$ cat src/rtl/rv32_pkg.sv
// Shared RV32 front-end definitions: data width, reset/bubble constants,
// the fetch state encoding and a word-alignment helper.
package rv32_pkg;

  localparam int XLEN = 32;

  // Default first fetch address and bubble instruction (addi x0,x0,0).
  localparam logic [XLEN-1:0] RESET_PC_DEFAULT  = 32'h0000_0000;
  localparam logic [XLEN-1:0] NOP_INSTR_DEFAULT = 32'h0000_0013;

  // Fetch controller states.
  //   BOOT  : one idle cycle after reset before the first request
  //   FETCH : request presented, waiting for a grant
  //   WAIT  : request granted, waiting for its response
  //   HOLD  : a returned instruction is parked while the pipe is stalled
  typedef enum logic [1:0] {
    BOOT  = 2'd0,
    FETCH = 2'd1,
    WAIT  = 2'd2,
    HOLD  = 2'd3
  } fetch_state_e;

  // Clear the byte-offset bits so an address always names a whole word.
  function automatic logic [XLEN-1:0] align_word(input logic [XLEN-1:0] addr);
    return addr & ~(32'd3);
  endfunction

endpackage

$ cat src/rtl/if_hold_buf.sv
// One-entry instruction/PC hold register. Parks a returned instruction while
// the decode stage is stalled; emptied either by release (normal hand-off)
// or by clear (instruction squashed by a redirect).
module if_hold_buf
  import rv32_pkg::*;
#(
  parameter logic [XLEN-1:0] RESET_PC  = RESET_PC_DEFAULT,
  parameter logic [XLEN-1:0] NOP_INSTR = NOP_INSTR_DEFAULT
) (
  input  logic            clk_i,
  input  logic            rst_ni,
  input  logic            capture,
  input  logic            drain,
  input  logic            clear,
  input  logic [XLEN-1:0] instr_in,
  input  logic [XLEN-1:0] pc_in,
  output logic [XLEN-1:0] instr,
  output logic [XLEN-1:0] pc,
  output logic            full
);

  logic [XLEN-1:0] instr_reg;
  logic [XLEN-1:0] pc_reg;
  logic            full_reg;

  // Capture on request; drain/clear empty the entry and restore the bubble.
  always_ff @(posedge clk_i) begin
    if (!rst_ni) begin
      instr_reg <= NOP_INSTR;
      pc_reg    <= RESET_PC;
      full_reg  <= 1'b0;
    end else if (clear || drain) begin
      instr_reg <= NOP_INSTR;
      full_reg  <= 1'b0;
    end else if (capture) begin
      instr_reg <= instr_in;
      pc_reg    <= pc_in;
      full_reg  <= 1'b1;
    end
  end

  assign instr = instr_reg;
  assign pc    = pc_reg;
  assign full  = full_reg;

endmodule

$ cat src/rtl/if_fetch_unit.sv
// RV32 instruction-fetch stage. Owns the fetch PC, drives a single-outstanding
// req/gnt/rvalid instruction-memory port and presents pc_f/instr_f/pc_next_f
// to the IF/ID register. Honours stall_f and execute-stage redirects, dropping
// any response that was in flight when a redirect arrived.
//
// Build option IF_MISALIGN_TRAP_EN: adds misalign_o. A redirect to a
// non-word-aligned target then parks the fetch unit (no requests, valid_f=0,
// pc_f shows the faulting target) until the next redirect or reset. Without
// the option the target is silently aligned down to a word boundary.
module if_fetch_unit
  import rv32_pkg::*;
#(
  parameter logic [XLEN-1:0] RESET_PC  = RESET_PC_DEFAULT,
  parameter logic [XLEN-1:0] NOP_INSTR = NOP_INSTR_DEFAULT
) (
  input  logic        clk_i,
  input  logic        rst_ni,
  input  logic        stall_f,
  input  logic        pc_src_e,
  input  logic [31:0] pc_target_e,
  output logic        imem_req_o,
  output logic [31:0] imem_addr_o,
  input  logic        imem_gnt_i,
  input  logic        imem_rvalid_i,
  input  logic [31:0] imem_rdata_i,
  output logic [31:0] pc_f,
  output logic [31:0] instr_f,
  output logic [31:0] pc_next_f,
  output logic        valid_f
`ifdef IF_MISALIGN_TRAP_EN
  ,
  output logic        misalign_o
`endif
);

  fetch_state_e    state_reg, state_next;
  logic [XLEN-1:0] fetch_pc_reg, fetch_pc_next;
  logic            discard_reg, discard_next;

  logic [XLEN-1:0] pc_plus4;
  logic [XLEN-1:0] redirect_pc;
  logic            fetch_block;

  logic            issue;
  logic [XLEN-1:0] issue_addr;

  logic            hold_capture;
  logic            hold_drain;
  logic            hold_clear;
  logic [XLEN-1:0] hold_instr;
  logic [XLEN-1:0] hold_pc;
  logic            hold_full;

  // Sequential PC increment; wraps silently at the top of the address space.
  assign pc_plus4 = fetch_pc_reg + 32'd4;

`ifdef IF_MISALIGN_TRAP_EN
  logic misalign_reg, misalign_next;
  logic target_misaligned;

  assign target_misaligned = |pc_target_e[1:0];
  // A faulting target is latched unaligned so pc_f reports it verbatim.
  assign redirect_pc       = target_misaligned ? pc_target_e : align_word(pc_target_e);
  // A redirect decides the blocking this cycle; otherwise the sticky flag does.
  assign fetch_block       = pc_src_e ? target_misaligned : misalign_reg;
  assign misalign_next     = pc_src_e ? target_misaligned : misalign_reg;
  assign misalign_o        = misalign_reg;

  // Sticky misalignment flag, cleared by any later aligned redirect or reset.
  always_ff @(posedge clk_i) begin
    if (!rst_ni) begin
      misalign_reg <= 1'b0;
    end else begin
      misalign_reg <= misalign_next;
    end
  end
`else
  assign redirect_pc = align_word(pc_target_e);
  assign fetch_block = 1'b0;
`endif

  // Parked instruction for stalled response cycles.
  if_hold_buf #(
    .RESET_PC  (RESET_PC),
    .NOP_INSTR (NOP_INSTR)
  ) u_hold_buf (
    .clk_i    (clk_i),
    .rst_ni   (rst_ni),
    .capture  (hold_capture),
    .drain    (hold_drain),
    .clear    (hold_clear),
    .instr_in (imem_rdata_i),
    .pc_in    (fetch_pc_reg),
    .instr    (hold_instr),
    .pc       (hold_pc),
    .full     (hold_full)
  );

  // Next-state, memory request and IF/ID outputs. The response path is
  // forwarded combinationally so zero-wait memory sustains one instr/cycle.
  always_comb begin
    state_next    = state_reg;
    fetch_pc_next = fetch_pc_reg;
    discard_next  = discard_reg;
    issue         = 1'b0;
    issue_addr    = fetch_pc_reg;
    hold_capture  = 1'b0;
    hold_drain    = 1'b0;
    hold_clear    = 1'b0;
    valid_f       = 1'b0;
    instr_f       = NOP_INSTR;
    pc_f          = fetch_pc_reg;
    imem_req_o    = 1'b0;
    imem_addr_o   = align_word(fetch_pc_reg);

    unique case (state_reg)
      BOOT: begin
        state_next = FETCH;
      end

      FETCH: begin
        // A redirect here retargets the request that is already on the bus.
        issue = 1'b1;
        if (pc_src_e) begin
          fetch_pc_next = redirect_pc;
          issue_addr    = redirect_pc;
        end
      end

      WAIT: begin
        if (pc_src_e) begin
          fetch_pc_next = redirect_pc;
          if (imem_rvalid_i) begin
            // The in-flight response is here now: drop it and refetch.
            discard_next = 1'b0;
            state_next   = FETCH;
          end else begin
            // Response still pending: drop it when it eventually shows up.
            discard_next = 1'b1;
          end
        end else if (imem_rvalid_i) begin
          if (discard_reg) begin
            discard_next = 1'b0;
            state_next   = FETCH;
          end else begin
            valid_f = 1'b1;
            instr_f = imem_rdata_i;
            if (stall_f) begin
              hold_capture = 1'b1;
              state_next   = HOLD;
            end else begin
              fetch_pc_next = pc_plus4;
              issue         = 1'b1;
              issue_addr    = pc_plus4;
            end
          end
        end
      end

      HOLD: begin
        if (pc_src_e) begin
          // Redirect beats stall: the parked instruction is squashed.
          fetch_pc_next = redirect_pc;
          hold_clear    = 1'b1;
          state_next    = FETCH;
        end else begin
          valid_f = hold_full;
          instr_f = hold_instr;
          pc_f    = hold_pc;
          if (!stall_f) begin
            hold_drain    = 1'b1;
            fetch_pc_next = pc_plus4;
            issue         = 1'b1;
            issue_addr    = pc_plus4;
          end
        end
      end

      default: begin
        state_next = BOOT;
      end
    endcase

    // Common request launch: a grant means the response is now outstanding.
    if (issue) begin
      if (fetch_block) begin
        state_next = FETCH;
      end else begin
        imem_req_o  = 1'b1;
        imem_addr_o = align_word(issue_addr);
        state_next  = imem_gnt_i ? WAIT : FETCH;
      end
    end
  end

  assign pc_next_f = pc_f + 32'd4;

  // Controller state, fetch PC and stale-response flag.
  always_ff @(posedge clk_i) begin
    if (!rst_ni) begin
      state_reg    <= BOOT;
      fetch_pc_reg <= RESET_PC;
      discard_reg  <= 1'b0;
    end else begin
      state_reg    <= state_next;
      fetch_pc_reg <= fetch_pc_next;
      discard_reg  <= discard_next;
    end
  end

endmodule
$ cat config.mk
export PLATFORM = ihp-sg13g2
export DESIGN_NAME = if_fetch_unit
export DESIGN_NICKNAME = d
export VERILOG_FILES = /design/src/rtl/rv32_pkg.sv /design/src/rtl/if_hold_buf.sv /design/src/rtl/if_fetch_unit.sv
export SDC_FILE = /design/constraint.sdc
export NUM_CORES = 1
export LEC_CHECK = 0
export BUFFER_PORTS_ARGS = -buffer_cell sg13g2_buf_2
export CAP_MARGIN = 30
export CORE_UTILIZATION = 53
export CTS_BUF_LIST = sg13g2_buf_8
export CTS_CLUSTER_DIAMETER = 50
export DETAILED_ROUTE_END_ITERATION = 10
export PLACE_DENSITY = 0.83
export SYNTH_ARGS = -nofsm -noshare
export SYNTH_HDL_FRONTEND = slang
export SYNTH_SLANG_ARGS = --single-unit
$ cat constraint.sdc
create_clock -name clk_i -period 1.4 [get_ports clk_i]
set_input_delay 0.07 -clock clk_i [delete_from_list [all_inputs] [get_ports clk_i]]
set_output_delay 0.07 -clock clk_i [all_outputs]
set_load 0.02 [all_outputs]
* Word-level counts from Yosys, hierarchy flattened
Cells that the tools add are included.
** Storage, ports and cells
- Input bits :: 70
- Register bits after elaboration :: 100
** Operators by class
- Reductions and logical operators :: 9
- Muxes and demuxes :: 50
- Bitwise gates (word level) :: 2
- $add $sub $neg :: 2
- Eq/ne operators :: 6
** Operator list (number)
- 32-bit 2-to-1 mux :: 15
- 32-bit case mux with 3 select lines :: 2
- 32-bit by 3-bit adder with 32-bit output, second input constant :: 2
- 32-bit case mux with 2 select lines :: 1
- 1-bit 2-to-1 mux :: 21
- 2-bit 2-to-1 mux :: 8
- 3-bit inequality test, second input constant :: 2
- 2-bit case mux with 3 select lines :: 1
- 5-bit inequality test, second input constant :: 1
- 2-bit == test, second input constant :: 2
- 2-bit AND reduction :: 2
- 4-bit AND reduction :: 1
- 4-bit nonzero test :: 1
- 1-bit case mux with 3 select lines :: 1
- 3-bit nonzero test :: 1
- 2-bit by 1-bit == test with 1-bit output, second input constant :: 1
- 2-bit logical NOT :: 1
- 1-bit NOT :: 2
- 1-bit case mux with 2 select lines :: 1
- 2-bit nonzero test :: 1
- 2-bit OR reduction :: 1
- 1-bit logical OR :: 1

* Logic depth before layout (Yosys ltp)
Gate-level depths: netlist of the first run.
- Word-level depth :: 7
- Gate-level depth with buffers :: 10
- Mapped depth without buffers :: 6

* By module
A second synthesis of the first run with hierarchy kept.
** Second synthesis, totals
- Cells, all modules :: 1370
- Area, all modules :: 17161.7 µm²
** Modules (own cells, without submodules)
- if_fetch_unit :: cells each 1079, area an instance 11968.9 µm², sequential area each 1714.6 µm², instances 1
- if_hold_buf :: cells each 291, area an instance 5192.8 µm², sequential area each 3184.3 µm², instances 1

* Least setup slack after synthesis of the first run
No wires, ideal clock.
- Kind :: register to output
- Start :: reg state_reg[1]
- End :: out pc_next_f[15]
- Data arrival time :: 1.492 ns
- Stages on the path, launching flop included :: 10
- Data required time :: 1.330 ns
- Path slack :: -0.162 ns
- Cell sequence :: dfrbpq_1 > buf_4 > nand3b_1 > buf_8 > mux2_1 > and4_1 > buf_8 > nand2_2 > nor4_1 > xor2_1
** On the way
- Cells in the longest elaborated chain, start to end :: 3
** RTL lines
- start, declared :: line if_fetch_unit.sv:36 : fetch_state_e state_reg, state_next;
- start signal, assigned :: line if_fetch_unit.sv:205 : state_reg <= state_next;
- 2-bit == test :: line if_fetch_unit.sv:116 : unique case (state_reg)
- 32-bit 2-to-1 mux :: line if_fetch_unit.sv:116
- named net pc_f[7] :: line if_fetch_unit.sv:26 : output logic [31:0] pc_f,
- 32-bit by 3-bit adder with 32-bit output :: line if_fetch_unit.sv:196 : assign pc_next_f = pc_f + 32'd4;
- end, declared :: line if_fetch_unit.sv:28 : output logic [31:0] pc_next_f,
The timed path passes the listed nets, and every way through them passes these cells.

* Worst setup path after layout of the first run
- Start :: reg fetch_pc_reg[13]
- End :: out imem_addr_o[29]
** On the way
- Cells in the longest elaborated chain, start to end :: 7
- Elaborated cells on any way between the ends :: 8
- Those cells by class :: add/sub (1); mux (7)
** RTL lines
- start, declared :: line if_fetch_unit.sv:37 : logic [XLEN-1:0] fetch_pc_reg, fetch_pc_next;
- start signal, assigned :: line if_fetch_unit.sv:206 : fetch_pc_reg <= fetch_pc_next;
- 32-bit by 3-bit adder with 32-bit output * :: line if_fetch_unit.sv:55 : assign pc_plus4 = fetch_pc_reg + 32'd4;
- 32-bit 2-to-1 mux *
- 32-bit 2-to-1 mux
- 32-bit 2-to-1 mux :: line if_fetch_unit.sv:141 : end else if (imem_rvalid_i) begin
- 32-bit 2-to-1 mux :: line if_fetch_unit.sv:131 : if (pc_src_e) begin
- 32-bit case mux with 3 select lines * :: line if_fetch_unit.sv:116
- 32-bit 2-to-1 mux * :: line if_fetch_unit.sv:185 : if (issue) begin
- end, declared :: line if_fetch_unit.sv:22 : output logic [31:0] imem_addr_o,
Mark *: on every way between the ends. The rest lies on a longest branch, timed or not.

==> impl_metrics.yaml, run 1 <==
critical_path:
  crit_path_max_fanout: 5
  cp_cell_sequence: "buf_2 -> nand4_1 -> buf_4 -> buf_1 -> or4_1 -> or4_1 -> buf_4 -> nor4_2 -> a21oi_1 -> o21ai_1 -> buf_2"
  path_class: "reg -> out"
  setup.worst_path.start: "fetch_pc_reg[13]$_SDFFE_PN0P_"
  end_kind: "output port"
  critical_path_arrival_ns: 2.06
  regToRegSetupSlack_ns: -0.67
  reg2reg_depth: 13
  critPathSlowestCell: "or4_1"
  r2r-start: "fetch_pc_reg[13]$_SDFFE_PN0P_"
  cp.required_ns: 1.33
  endpoint: "imem_addr_o[29]"
  cp-start-kind: "flip-flop"
  cpPeakStageDelay_ns: 0.30
  reg2reg_to: "fetch_pc_reg[29]$_SDFFE_PN0P_"
hold_path:
  holdCritPathClass: "in -> reg"
yosys:
  ys_ff_latch: 100
  avgSynthCellArea_um2: 12.4
  ys_top_cells_by_area: "dfrbpq_1 (29%), nand2_1 (8.7%), o21ai_1 (7.3%)"
  netlist_instances: 1357
  synth_ff_type: "dfrbpq_1"
  synth_top_cell_area_share_pct: 29.1
  synth-warning-count: 1
  ys_seq_area_share_pct: 29.1
  synth_top_area_cell: "dfrbpq_1"
  synthesis.area_um2: 16800
  yosysUniqueCellTypes: 36
  synth_most_common_cell: "nand2_1"
  yosys-top-cells-count: "nand2_1 (202), o21ai_1 (135), a21oi_1 (131), dfrbpq_1 (100), buf_1 (96)"
die:
  die_w_um: 213
  io_pins: 200
  die_area_um2: 45400
  rows: 46
  tap_cells: 0
  initial_core_util_pct: 54.5
  die_h_um: 213
  fp.coreArea_um2: 30900
sta:
  slew_headroom_pct: 87.4
  setup_viol_count_final: 204
  final.min_clock_period_ns: 2.13
  fin_skew_ns: 0.00960
  maxSlewViolCount: 0
  max_freq_mhz: 469
  period_share_pct: 152
  fanout_violations: 1
  hold_viol: 0
  holdWs_ns: 0.0401
  layout_setup_ws_ns: -0.733
  worst_slew_pin_slew_ns: 0.315
  rsz0062_at_grt: "yes"
run:
  maxCapViolations: 0
clock_tree:
  cts_tree: "built"
  cts_buffers: 17
  cts_num_sinks: 100
  clock_path_buffers: 2
  clock_latency_ns: 0.24
  cts_root_buf: "buf_8"
  cts_max_level: 4
  clkTransAtPathRegs_ns: 0.04
drt:
  route.vias.total: 14896
  vias_per_cell: 7.17
  drc: 0
  wl_per_cell_um: 34.6
  antenna_left: 0
  drtPass1Iterations: 5
  initialDrtViolationCount: 1873
  drt_wl_total_mm: 71.9
global_routing:
  grt_pass1_vias: 12967
  grt_max_degree: 17
  overflow: 0
  grt_pass1_wl_mm: 95.0
  grt.total_usage_pct: 18.1
  antenna_found_initial: 0
final_layout:
  layout.nets: 2137
  drive_above_1_share_pct: 27.3
  fill_cells: 1015
  synthToLayoutAreaGrowth_pct: 52.7
  diodes: 0
power_and_ir_drop:
  clkPwrFrac_pct: 20.4
  finalPower_mw: 8.53
  switchingPower_mw: 2.53
  pwr_density_cell_nw_per_um2: 332
  p_int_mw: 6.00
  seqPwrFrac_pct: 47.8
  leakage_nw: 602
  swShare_pct: 29.6
  combPwrFrac_pct: 31.8
  ir_worst_vdd_mv: 9.94
status:
  violations: "max-fanout violations, negative setup slack"
  outcome: "finished with violations"
place:
  pre_cts_ws_ns: -0.469
  gp_congestion: 0.573
  place_hpwl_mm: 43.8
  io_buffers: 195
==> worst min-delay path by stage <==
stage                     startpoint                                end  slack [ns]  cells after the start
global route        imem_rdata_i[19]  u_hold_buf.instr[19]$_SDFFE_PP0P_        0.02                      3
detailed placement  imem_rdata_i[16]  u_hold_buf.instr[16]$_SDFFE_PP0P_        0.25                      3
global placement    imem_rdata_i[21]  u_hold_buf.instr[21]$_SDFFE_PP0P_        0.24                      3
CTS                 imem_rdata_i[19]  u_hold_buf.instr[19]$_SDFFE_PP0P_      0.0005                      3
finish               imem_rdata_i[3]   u_hold_buf.instr[3]$_SDFFE_PP0P_        0.04                      3
floorplan           imem_rdata_i[10]  u_hold_buf.instr[10]$_SDFFE_PP0P_        0.18                      2
==> through the flow <==
step                      TNS [ns]  util [%]  instances  instance area, um^2
after floorplan             -0.746         -       1457                17700
after global placement      -30.42      70.6       1923                21800
after detailed placement    -45.39      70.7       1926                21800
after CTS                   -25.19      79.6       2052                24600
after global routing        -61.53      83.2       2077                25700
final                       -52.35      83.2       2077                25700
==> layout by cell type (no fill, tap or decap), drive strengths merged, types with 18 or more instances in the layout <==
cell           n
buf          740
nand2        204
o21ai        135
a21oi        132
tiehi        100
dfrbpq       100
nor2          97
inv           83
a22oi         61
nand3         56
nor3          46
xnor2         44
nand4         32
mux2          30
dlygate4sd3   26
a221oi        25
nor4          24
and2          23
xor2          19
a21o          18
==> worst max-delay path, delay by kind of cell, from the launching register on <==
family | cells | cell delay, ns
and+or+nand+nor | 4 | 0.82
buffers and inverters | 5 | 0.58
DFF | 1 | 0.20
AOI/OAI and AO/OA | 2 | 0.20
==> area by class of cell <==
class / count / area, um^2 / area share (%)
repair buffers: 749 / 8570 / 33.3
multi-input cells: 1026 / 10600 / 41.2
clock buffers: 17 / 401 / 1.56
flip-flops and latches: 100 / 4910 / 19.1
inverters: 71 / 406 / 1.58
tie cells: 102 / 740 / 2.88
clock inverters: 12 / 65.3 / 0.254
==> timing repair <==
item                                    in CTS  in global routing
setup buffers                               88                 45
endpoints found under the hold margin       26                  0
endpoints found under the setup margin     217                209
gates resized for setup                    193                153
pin swaps                                  110                 93
hold buffers                                26                  0
==> layer usage <==
metal	up-vias	global-route usage (%)	part of all wire (%)	wire length, um
Metal4	182	5.07	21	15300
Metal5	-	0.00774	1.3	955
Metal2	6646	43.9	39	28300
Metal1	6099	-	-	-
Metal3	1969	25.9	38	27400
==> power by group through the flow <==
stage	logic, mW	clock network, mW	registers [mW]
2_1_floorplan	1.27	0	4.06
3_3_place_gp	2.10	0	4.09
3_5_place_dp	2.15	0	4.10
4_1_cts	2.37	1.73	4.06
5_1_grt	2.82	1.85	4.08
6_report	2.72	1.74	4.08
==> cells by family after synthesis <==
group                  Yosys count  share of synthesized area [%]
AO/OA/AOI/OAI                  371                           21.9
multiplexers                    30                           3.24
other                            2                         0.0863
buffers and inverters          229                           11.0
AND/OR/NAND/NOR                562                           29.2
flip-flops                     100                           29.1
XOR/XNOR                        63                           5.44
Note: power is estimated with default switching activity, not from simulation.
==> inputs of run 2 (changes only) <==
--- a/config.mk
+++ b/config.mk
@@ -5,13 +5,15 @@
 export SDC_FILE = /design/constraint.sdc
 export NUM_CORES = 1
 export LEC_CHECK = 0
+export ABC_AREA = 1
 export BUFFER_PORTS_ARGS = -buffer_cell sg13g2_buf_2
 export CAP_MARGIN = 30
 export CORE_UTILIZATION = 53
 export CTS_BUF_LIST = sg13g2_buf_8
 export CTS_CLUSTER_DIAMETER = 50
 export DETAILED_ROUTE_END_ITERATION = 10
-export PLACE_DENSITY = 0.83
+export MAX_ROUTING_LAYER = Metal4
+export PLACE_DENSITY = 0.84
 export SYNTH_ARGS = -nofsm -noshare
 export SYNTH_HDL_FRONTEND = slang
 export SYNTH_SLANG_ARGS = --single-unit
==> run 2 against run 1 <==
  * The flow still finishes with violations (max-fanout violations, negative setup slack)
  * Combinational power shrank 23%
  * Fmax down 29%
  * Clock skew rose by 0.0028 ns
  * Largest power group unchanged
==> impl_metrics.yaml, run 2 <==
sta:
  fin_tns_setup_ns: -76.03
  max_freq_mhz: 334
  hold_viol: 0
  rsz0062_at_grt: "yes"
  layout_setup_ws_ns: -1.60
  slew_headroom_pct: 88.8
  fin_skew_ns: 0.0124
  fanout_violations: 1
  worst_slew_pin_slew_ns: 0.281
  period_share_pct: 214
  final.min_clock_period_ns: 3.00
  maxSlewViolCount: 0
  setup_viol_count_final: 178
critical_path:
  cp.required_ns: 1.33
  regToRegSetupSlack_ns: -1.15
  end_kind: "output port"
  critPathSlowestCell: "dfrbpq_2"
  cp_cell_sequence: "nand2_2 -> nor2b_2 -> buf_8 -> buf_1 -> o21ai_1 -> nor3_2 -> nand4_1 -> buf_2 -> nor3_2 -> nand4_1 -> buf_2 -> nor3_2 -> nand4_1 -> nor3_2 -> nand4_1 -> buf_2 -> nor3_2 -> buf_8 -> buf_1 -> buf_1 -> nor2_1 -> buf_2"
  path_delay_family: "simple AND/OR/NAND/NOR gates"
  critical_path_arrival_ns: 2.93
  cpPeakStageDelay_ns: 0.20
  timing.critical_path.mode_cell: "nor3_2"
  cp_num_buf_inv: 9
  cp-start-kind: "flip-flop"
  path_class: "reg -> out"
  crit_path_max_fanout: 5
drt:
  route.vias.total: 12347
  wl_metal2_mm: 23.2
  wl_per_cell_um: 25.8
  drt_wl_total_mm: 52.0
  wl_metal4_mm: 7.78
  initialDrtViolationCount: 1064
  drtPass1Iterations: 5
  drc: 0
  vias_per_cell: 6.13
  top_layer: "Metal4"
  antenna_left: 0
  wl_metal3_mm: 21.0
clock_tree:
  cts_buffers: 17
  cts_root_buf: "buf_8"
  clkTransAtPathRegs_ns: 0.04
  cts_max_level: 4
  clock_latency_ns: 0.25
  cts_num_sinks: 100
  clock_path_buffers: 2
  cts_tree: "built"
global_routing:
  grt_pass1_vias: 11273
  antenna_found_initial: 0
  overflow: 0
  grt_max_degree: 17
  grt_pass1_wl_mm: 75.3
  grt.total_usage_pct: 21.2
yosys:
  synth_most_common_cell: "nand2_1"
  yosysUniqueCellTypes: 30
  synth_top_area_cell: "dfrbpq_1"
  ys_ff_latch: 100
  synthesis.area_um2: 15300
  yosys-top-cells-count: "nand2_1 (298), o21ai_1 (208), inv_1 (196), a21oi_1 (118), buf_1 (109)"
  synth-warning-count: 1
  netlist_instances: 1347
  synth_simple_gate_area_share_pct: 24.7
  avgSynthCellArea_um2: 11.4
  ys_top_cells_by_area: "dfrbpq_1 (32%), nand2_1 (14%), o21ai_1 (12%)"
  synth_mux_area_share_pct: 0
  synth_compound_area_share_pct: 26.5
  synth_xor_area_share_pct: 3.79
  synth_ff_type: "dfrbpq_1"
  synth_top_cell_area_share_pct: 32.0
  ys_seq_area_share_pct: 32.0
  synth_comb_area_leader: "compound AO/OA/AOI/OAI gates"
power_and_ir_drop:
  leakage_nw: 556
  ir_worst_vdd_mv: 17.9
  pwr_density_cell_nw_per_um2: 356
  finalPower_mw: 7.84
final_layout:
  post-route-util_pct: 78.2
  layout.nets: 2075
  fill_cells: 1187
  synthToLayoutAreaGrowth_pct: 43.8
  stdcell_count: 2015
  multi_input_area_um2: 8810
  diodes: 0
  final_cell_area_um2: 22000
  final_cell_mix: "buf_1 (339), nand2_1 (270), buf_2 (251)"
  final_common_cell: "buf_1"
  regArea_um2: 4910
  drive_above_1_share_pct: 22.3
place:
  io_buffers: 195
  place_hpwl_mm: 36.4
  place_inst: 1886
  placed_cell_area_um2: 20100
  gp_congestion: 0.693
die:
  die_area_um2: 42100
  rows: 44
  tap_cells: 0
  fp.coreArea_um2: 28200
  die_w_um: 205
  io_pins: 200
  die_h_um: 205
  initial_core_util_pct: 54.4
status:
  outcome: "finished with violations"
  violations: "max-fanout violations, negative setup slack"
run:
  maxCapViolations: 0
hold_path:
  holdCritPathClass: "in -> reg"
[run 2: layout make-up]
class / instances / share of cell area [%]
clock inverter: 12 / 0.296
multi-input combinational: 932 / 40.0
tie: 102 / 3.36
clock buffer: 17 / 1.82
sequential: 100 / 22.3
timing repair buffer: 654 / 27.2
inverter: 198 / 5.16
[run 2: final timing paths]
check | startpoint | end | depth (start not counted)
hold / removal | imem_rdata_i[24] | u_hold_buf.instr[24]$_SDFFE_PP0P_ | 3
hold reg to reg | u_hold_buf.instr[24]$_SDFFE_PP0P_ | u_hold_buf.instr[24]$_SDFFE_PP0P_ | 2
setup / recovery | state_reg[0]$_SDFFE_PN0P_ | pc_next_f[26] | 22
setup reg to reg | fetch_pc_reg[2]$_SDFFE_PN0P_ | fetch_pc_reg[26]$_SDFFE_PN0P_ | 26
[run 2: logic make-up (layout without fill, tap and decap cells)]
family,count (synthesis),in the layout
AND/OR/NAND/NOR,474,474
AO/OA/AOI/OAI,418,418
buffers and inverters,313,881
flip-flops,100,100
XOR/XNOR,40,40
other,2,102
[run 2: report_power, final]
| group | switching, mW | internal (mW) |
|---|---|---|
| logic | 1.29 | 0.803 |
| clock network | 0.806 | 0.913 |
| registers | 0.0455 | 3.98 |
[run 2: timing repair]
| action | 4_1_cts | 5_1_grt |
|---|---|---|
| gates resized for setup | 69 | 101 |
| pin swaps | 21 | 63 |
| hold endpoints to repair | 1 | 0 |
| setup buffers | 99 | 51 |
| hold buffers | 1 | 0 |
| endpoints found under the setup margin | 139 | 216 |
[run 2: per-layer routing]
layer / up-vias / track usage [%]
Metal1: 5709 / -
Metal2: 5488 / 38.9
Metal3: 1150 / 22.2
Metal4: 0 / 2.15
Metal5: - / -
[run 2: stage by stage]
step,setup slack [ns],hold WS (ns)
floorplan,-1.04,0.156
global placement,-1.03,0.233
detailed placement,-1.18,0.249
CTS,-1.30,0.0161
global route,-1.80,0.0134
finish,-1.60,0.0383
[run 2: tightest hold or removal path, cell delays in order]
cell     delay (ns)
buf_2          0.06
o21ai_1        0.08
a21oi_1        0.03
==> inputs of run 3 (changes only) <==
--- a/config.mk
+++ b/config.mk
@@ -7,13 +7,15 @@
 export LEC_CHECK = 0
 export ABC_AREA = 1
 export BUFFER_PORTS_ARGS = -buffer_cell sg13g2_buf_2
-export CAP_MARGIN = 30
+export CAP_MARGIN = 20
 export CORE_UTILIZATION = 53
 export CTS_BUF_LIST = sg13g2_buf_8
 export CTS_CLUSTER_DIAMETER = 50
 export DETAILED_ROUTE_END_ITERATION = 10
+export HOLD_SLACK_MARGIN = 0.15
 export MAX_ROUTING_LAYER = Metal4
 export PLACE_DENSITY = 0.84
+export RECOVER_POWER = 25
 export SYNTH_ARGS = -nofsm -noshare
 export SYNTH_HDL_FRONTEND = slang
 export SYNTH_SLANG_ARGS = --single-unit
==> run 3 against run 2 <==
  * Cell count increased by 1.8%
  * Non-clock buffer count grew 36
  * Worst setup slack got worse by 0.078 ns
  * Sequential share of layout area down 0.64 points
  * The run still ends with max-fanout violations, negative setup slack unresolved
  * Largest cell class unchanged
  * Highest routed layer unchanged
  * Fmax is 2.5% lower
  * Core utilization rose by 2.3 points
  * Register-to-register slack got worse by 0.04 ns
  * Flip-flop and latch count did not move
==> impl_metrics.yaml, run 3 (synthesis results as in run 2) <==
hold_path:
  hold-path-endpoint: "discard_reg$_SDFFE_PN0P_"
  holdCritPathClass: "in -> reg"
  hold_depth: 4
  hp-start: "pc_src_e"
clock_tree:
  cts_buffers: 17
  clock_path_buffers: 2
  cts_max_level: 4
  clock_latency_ns: 0.25
  cts_root_buf: "buf_8"
  cts_num_sinks: 100
  cts_tree: "built"
  clkTransAtPathRegs_ns: 0.04
final_layout:
  final_cell_mix: "buf_1 (342), nand2_1 (268), buf_2 (246)"
  drive_above_1_share_pct: 21.9
  layout.nets: 2111
  diodes: 0
  final_common_cell: "buf_1"
  synthToLayoutAreaGrowth_pct: 48.1
global_routing:
  overflow: 0
  grt_pass1_vias: 11633
  grt_max_degree: 17
  grt_pass1_wl_mm: 79.5
  antenna_found_initial: 0
  grt.total_usage_pct: 22.5
critical_path:
  reg2reg_depth: 26
  crit_path_max_fanout: 5
  path_class: "reg -> out"
  critical_path_arrival_ns: 3.01
  r2r-start: "fetch_pc_reg[2]$_SDFFE_PN0P_"
  cp.required_ns: 1.33
  end_kind: "output port"
  cp-start-kind: "flip-flop"
  reg2reg_to: "fetch_pc_reg[26]$_SDFFE_PN0P_"
  regToRegSetupSlack_ns: -1.19
sta:
  worst_slew_pin_slew_ns: 0.281
  rsz0062_at_grt: "yes"
  hold_viol: 0
  maxSlewViolCount: 0
  slew_headroom_pct: 88.8
  fanout_violations: 1
  layout_setup_ws_ns: -1.68
  final.min_clock_period_ns: 3.08
  fin_skew_ns: 0.0145
  max_freq_mhz: 325
  period_share_pct: 220
  setup_viol_count_final: 204
  holdWs_ns: 0.205
drt:
  drtPass1Iterations: 6
  drc: 0
  route.vias.total: 13030
  antenna_left: 0
  vias_per_cell: 6.35
  wl_per_cell_um: 27.7
  initialDrtViolationCount: 1401
  drt_wl_total_mm: 56.8
status:
  outcome: "finished with violations"
  violations: "max-fanout violations, negative setup slack"
die:
  rows: 44
  initial_core_util_pct: 54.4
  fp.coreArea_um2: 28200
  die_area_um2: 42100
  die_w_um: 205
  io_pins: 200
  die_h_um: 205
  tap_cells: 0
run:
  maxCapViolations: 0
power_and_ir_drop:
  pwr_density_cell_nw_per_um2: 351
  leakage_nw: 543
  finalPower_mw: 7.97
  ir_worst_vdd_mv: 14.4
place:
  io_buffers: 195
  pre_cts_ws_ns: -1.18
  place_hpwl_mm: 36.4
  gp_congestion: 0.693
[run 3: critical path, stage by stage, from the launching register on]
cell      delay [ns]
dfrbpq_2        0.20
nand2_2         0.07
nor2b_2         0.13
buf_8           0.12
o21ai_1         0.12
buf_2           0.13
nor3_2          0.14
nand4_1         0.20
nor3_2          0.16
nand4_1         0.15
buf_2           0.13
nor3_2          0.11
buf_1           0.10
buf_1           0.06
buf_1           0.06
buf_1           0.07
buf_1           0.06
buf_1           0.06
buf_1           0.07
buf_1           0.07
buf_1           0.07
buf_1           0.08
buf_1           0.07
buf_1           0.07
nor2_1          0.04
nor2_1          0.09
buf_2           0.13
[run 3: metrics by stage]
step / util (%) / area [um^2] / TNS, ns / instances
final: 80.6 / 22700 / -81.63 / 2051
after global routing: 80.6 / 22700 / -102.91 / 2051
after CTS: 78.3 / 22100 / -57.88 / 2038
after detailed placement: 71.2 / 20100 / -43.64 / 1886
after global placement: 71.1 / 20000 / -37.42 / 1885
after floorplan: - / 16300 / -25.76 / 1447
[run 3: how the worst max path moves through the flow]
stage / to / startpoint
after global routing: pc_next_f[28] / state_reg[0]$_SDFFE_PN0P_
after floorplan: pc_next_f[31] / state_reg[1]$_SDFFE_PN0P_
after global placement: pc_next_f[29] / state_reg[1]$_SDFFE_PN0P_
after CTS: pc_next_f[31] / state_reg[0]$_SDFFE_PN0P_
after detailed placement: pc_next_f[29] / state_reg[1]$_SDFFE_PN0P_
final: pc_next_f[16] / state_reg[0]$_SDFFE_PN0P_
[run 3: metal layers]
layer	wire length [um]	share of wire, %	vias to the layer above	global-route usage [%]
Metal5	0	0	-	-
Metal1	-	-	5776	-
Metal2	25100	44	5907	41.4
Metal4	9450	17	0	3.21
Metal3	22300	39	1347	22.8
[run 3: layout make-up]
type / count / area (um^2)
Clock buffer: 17 / 401
Clock inverter: 12 / 65.3
Fill cell: 1083 / 5480
Inverter: 198 / 1140
Multi-Input combinational cell: 932 / 8810
Sequential cell: 100 / 4910
Tie cell: 102 / 740
Timing Repair Buffer: 690 / 6640
[run 3: report_power, final]
part	internal [mW]	switching, mW
registers	3.98	0.0478
clock network	0.914	0.827
logic	0.866	1.33
[run 3: what timing repair did]
item                                    CTS  global route
setup buffers                            99            54
hold buffers                             35             0
cloned                                    0             0
pin swaps                                21            65
resized for setup                        69           111
endpoints found under the setup margin  139           217
hold endpoints to repair                 39             0
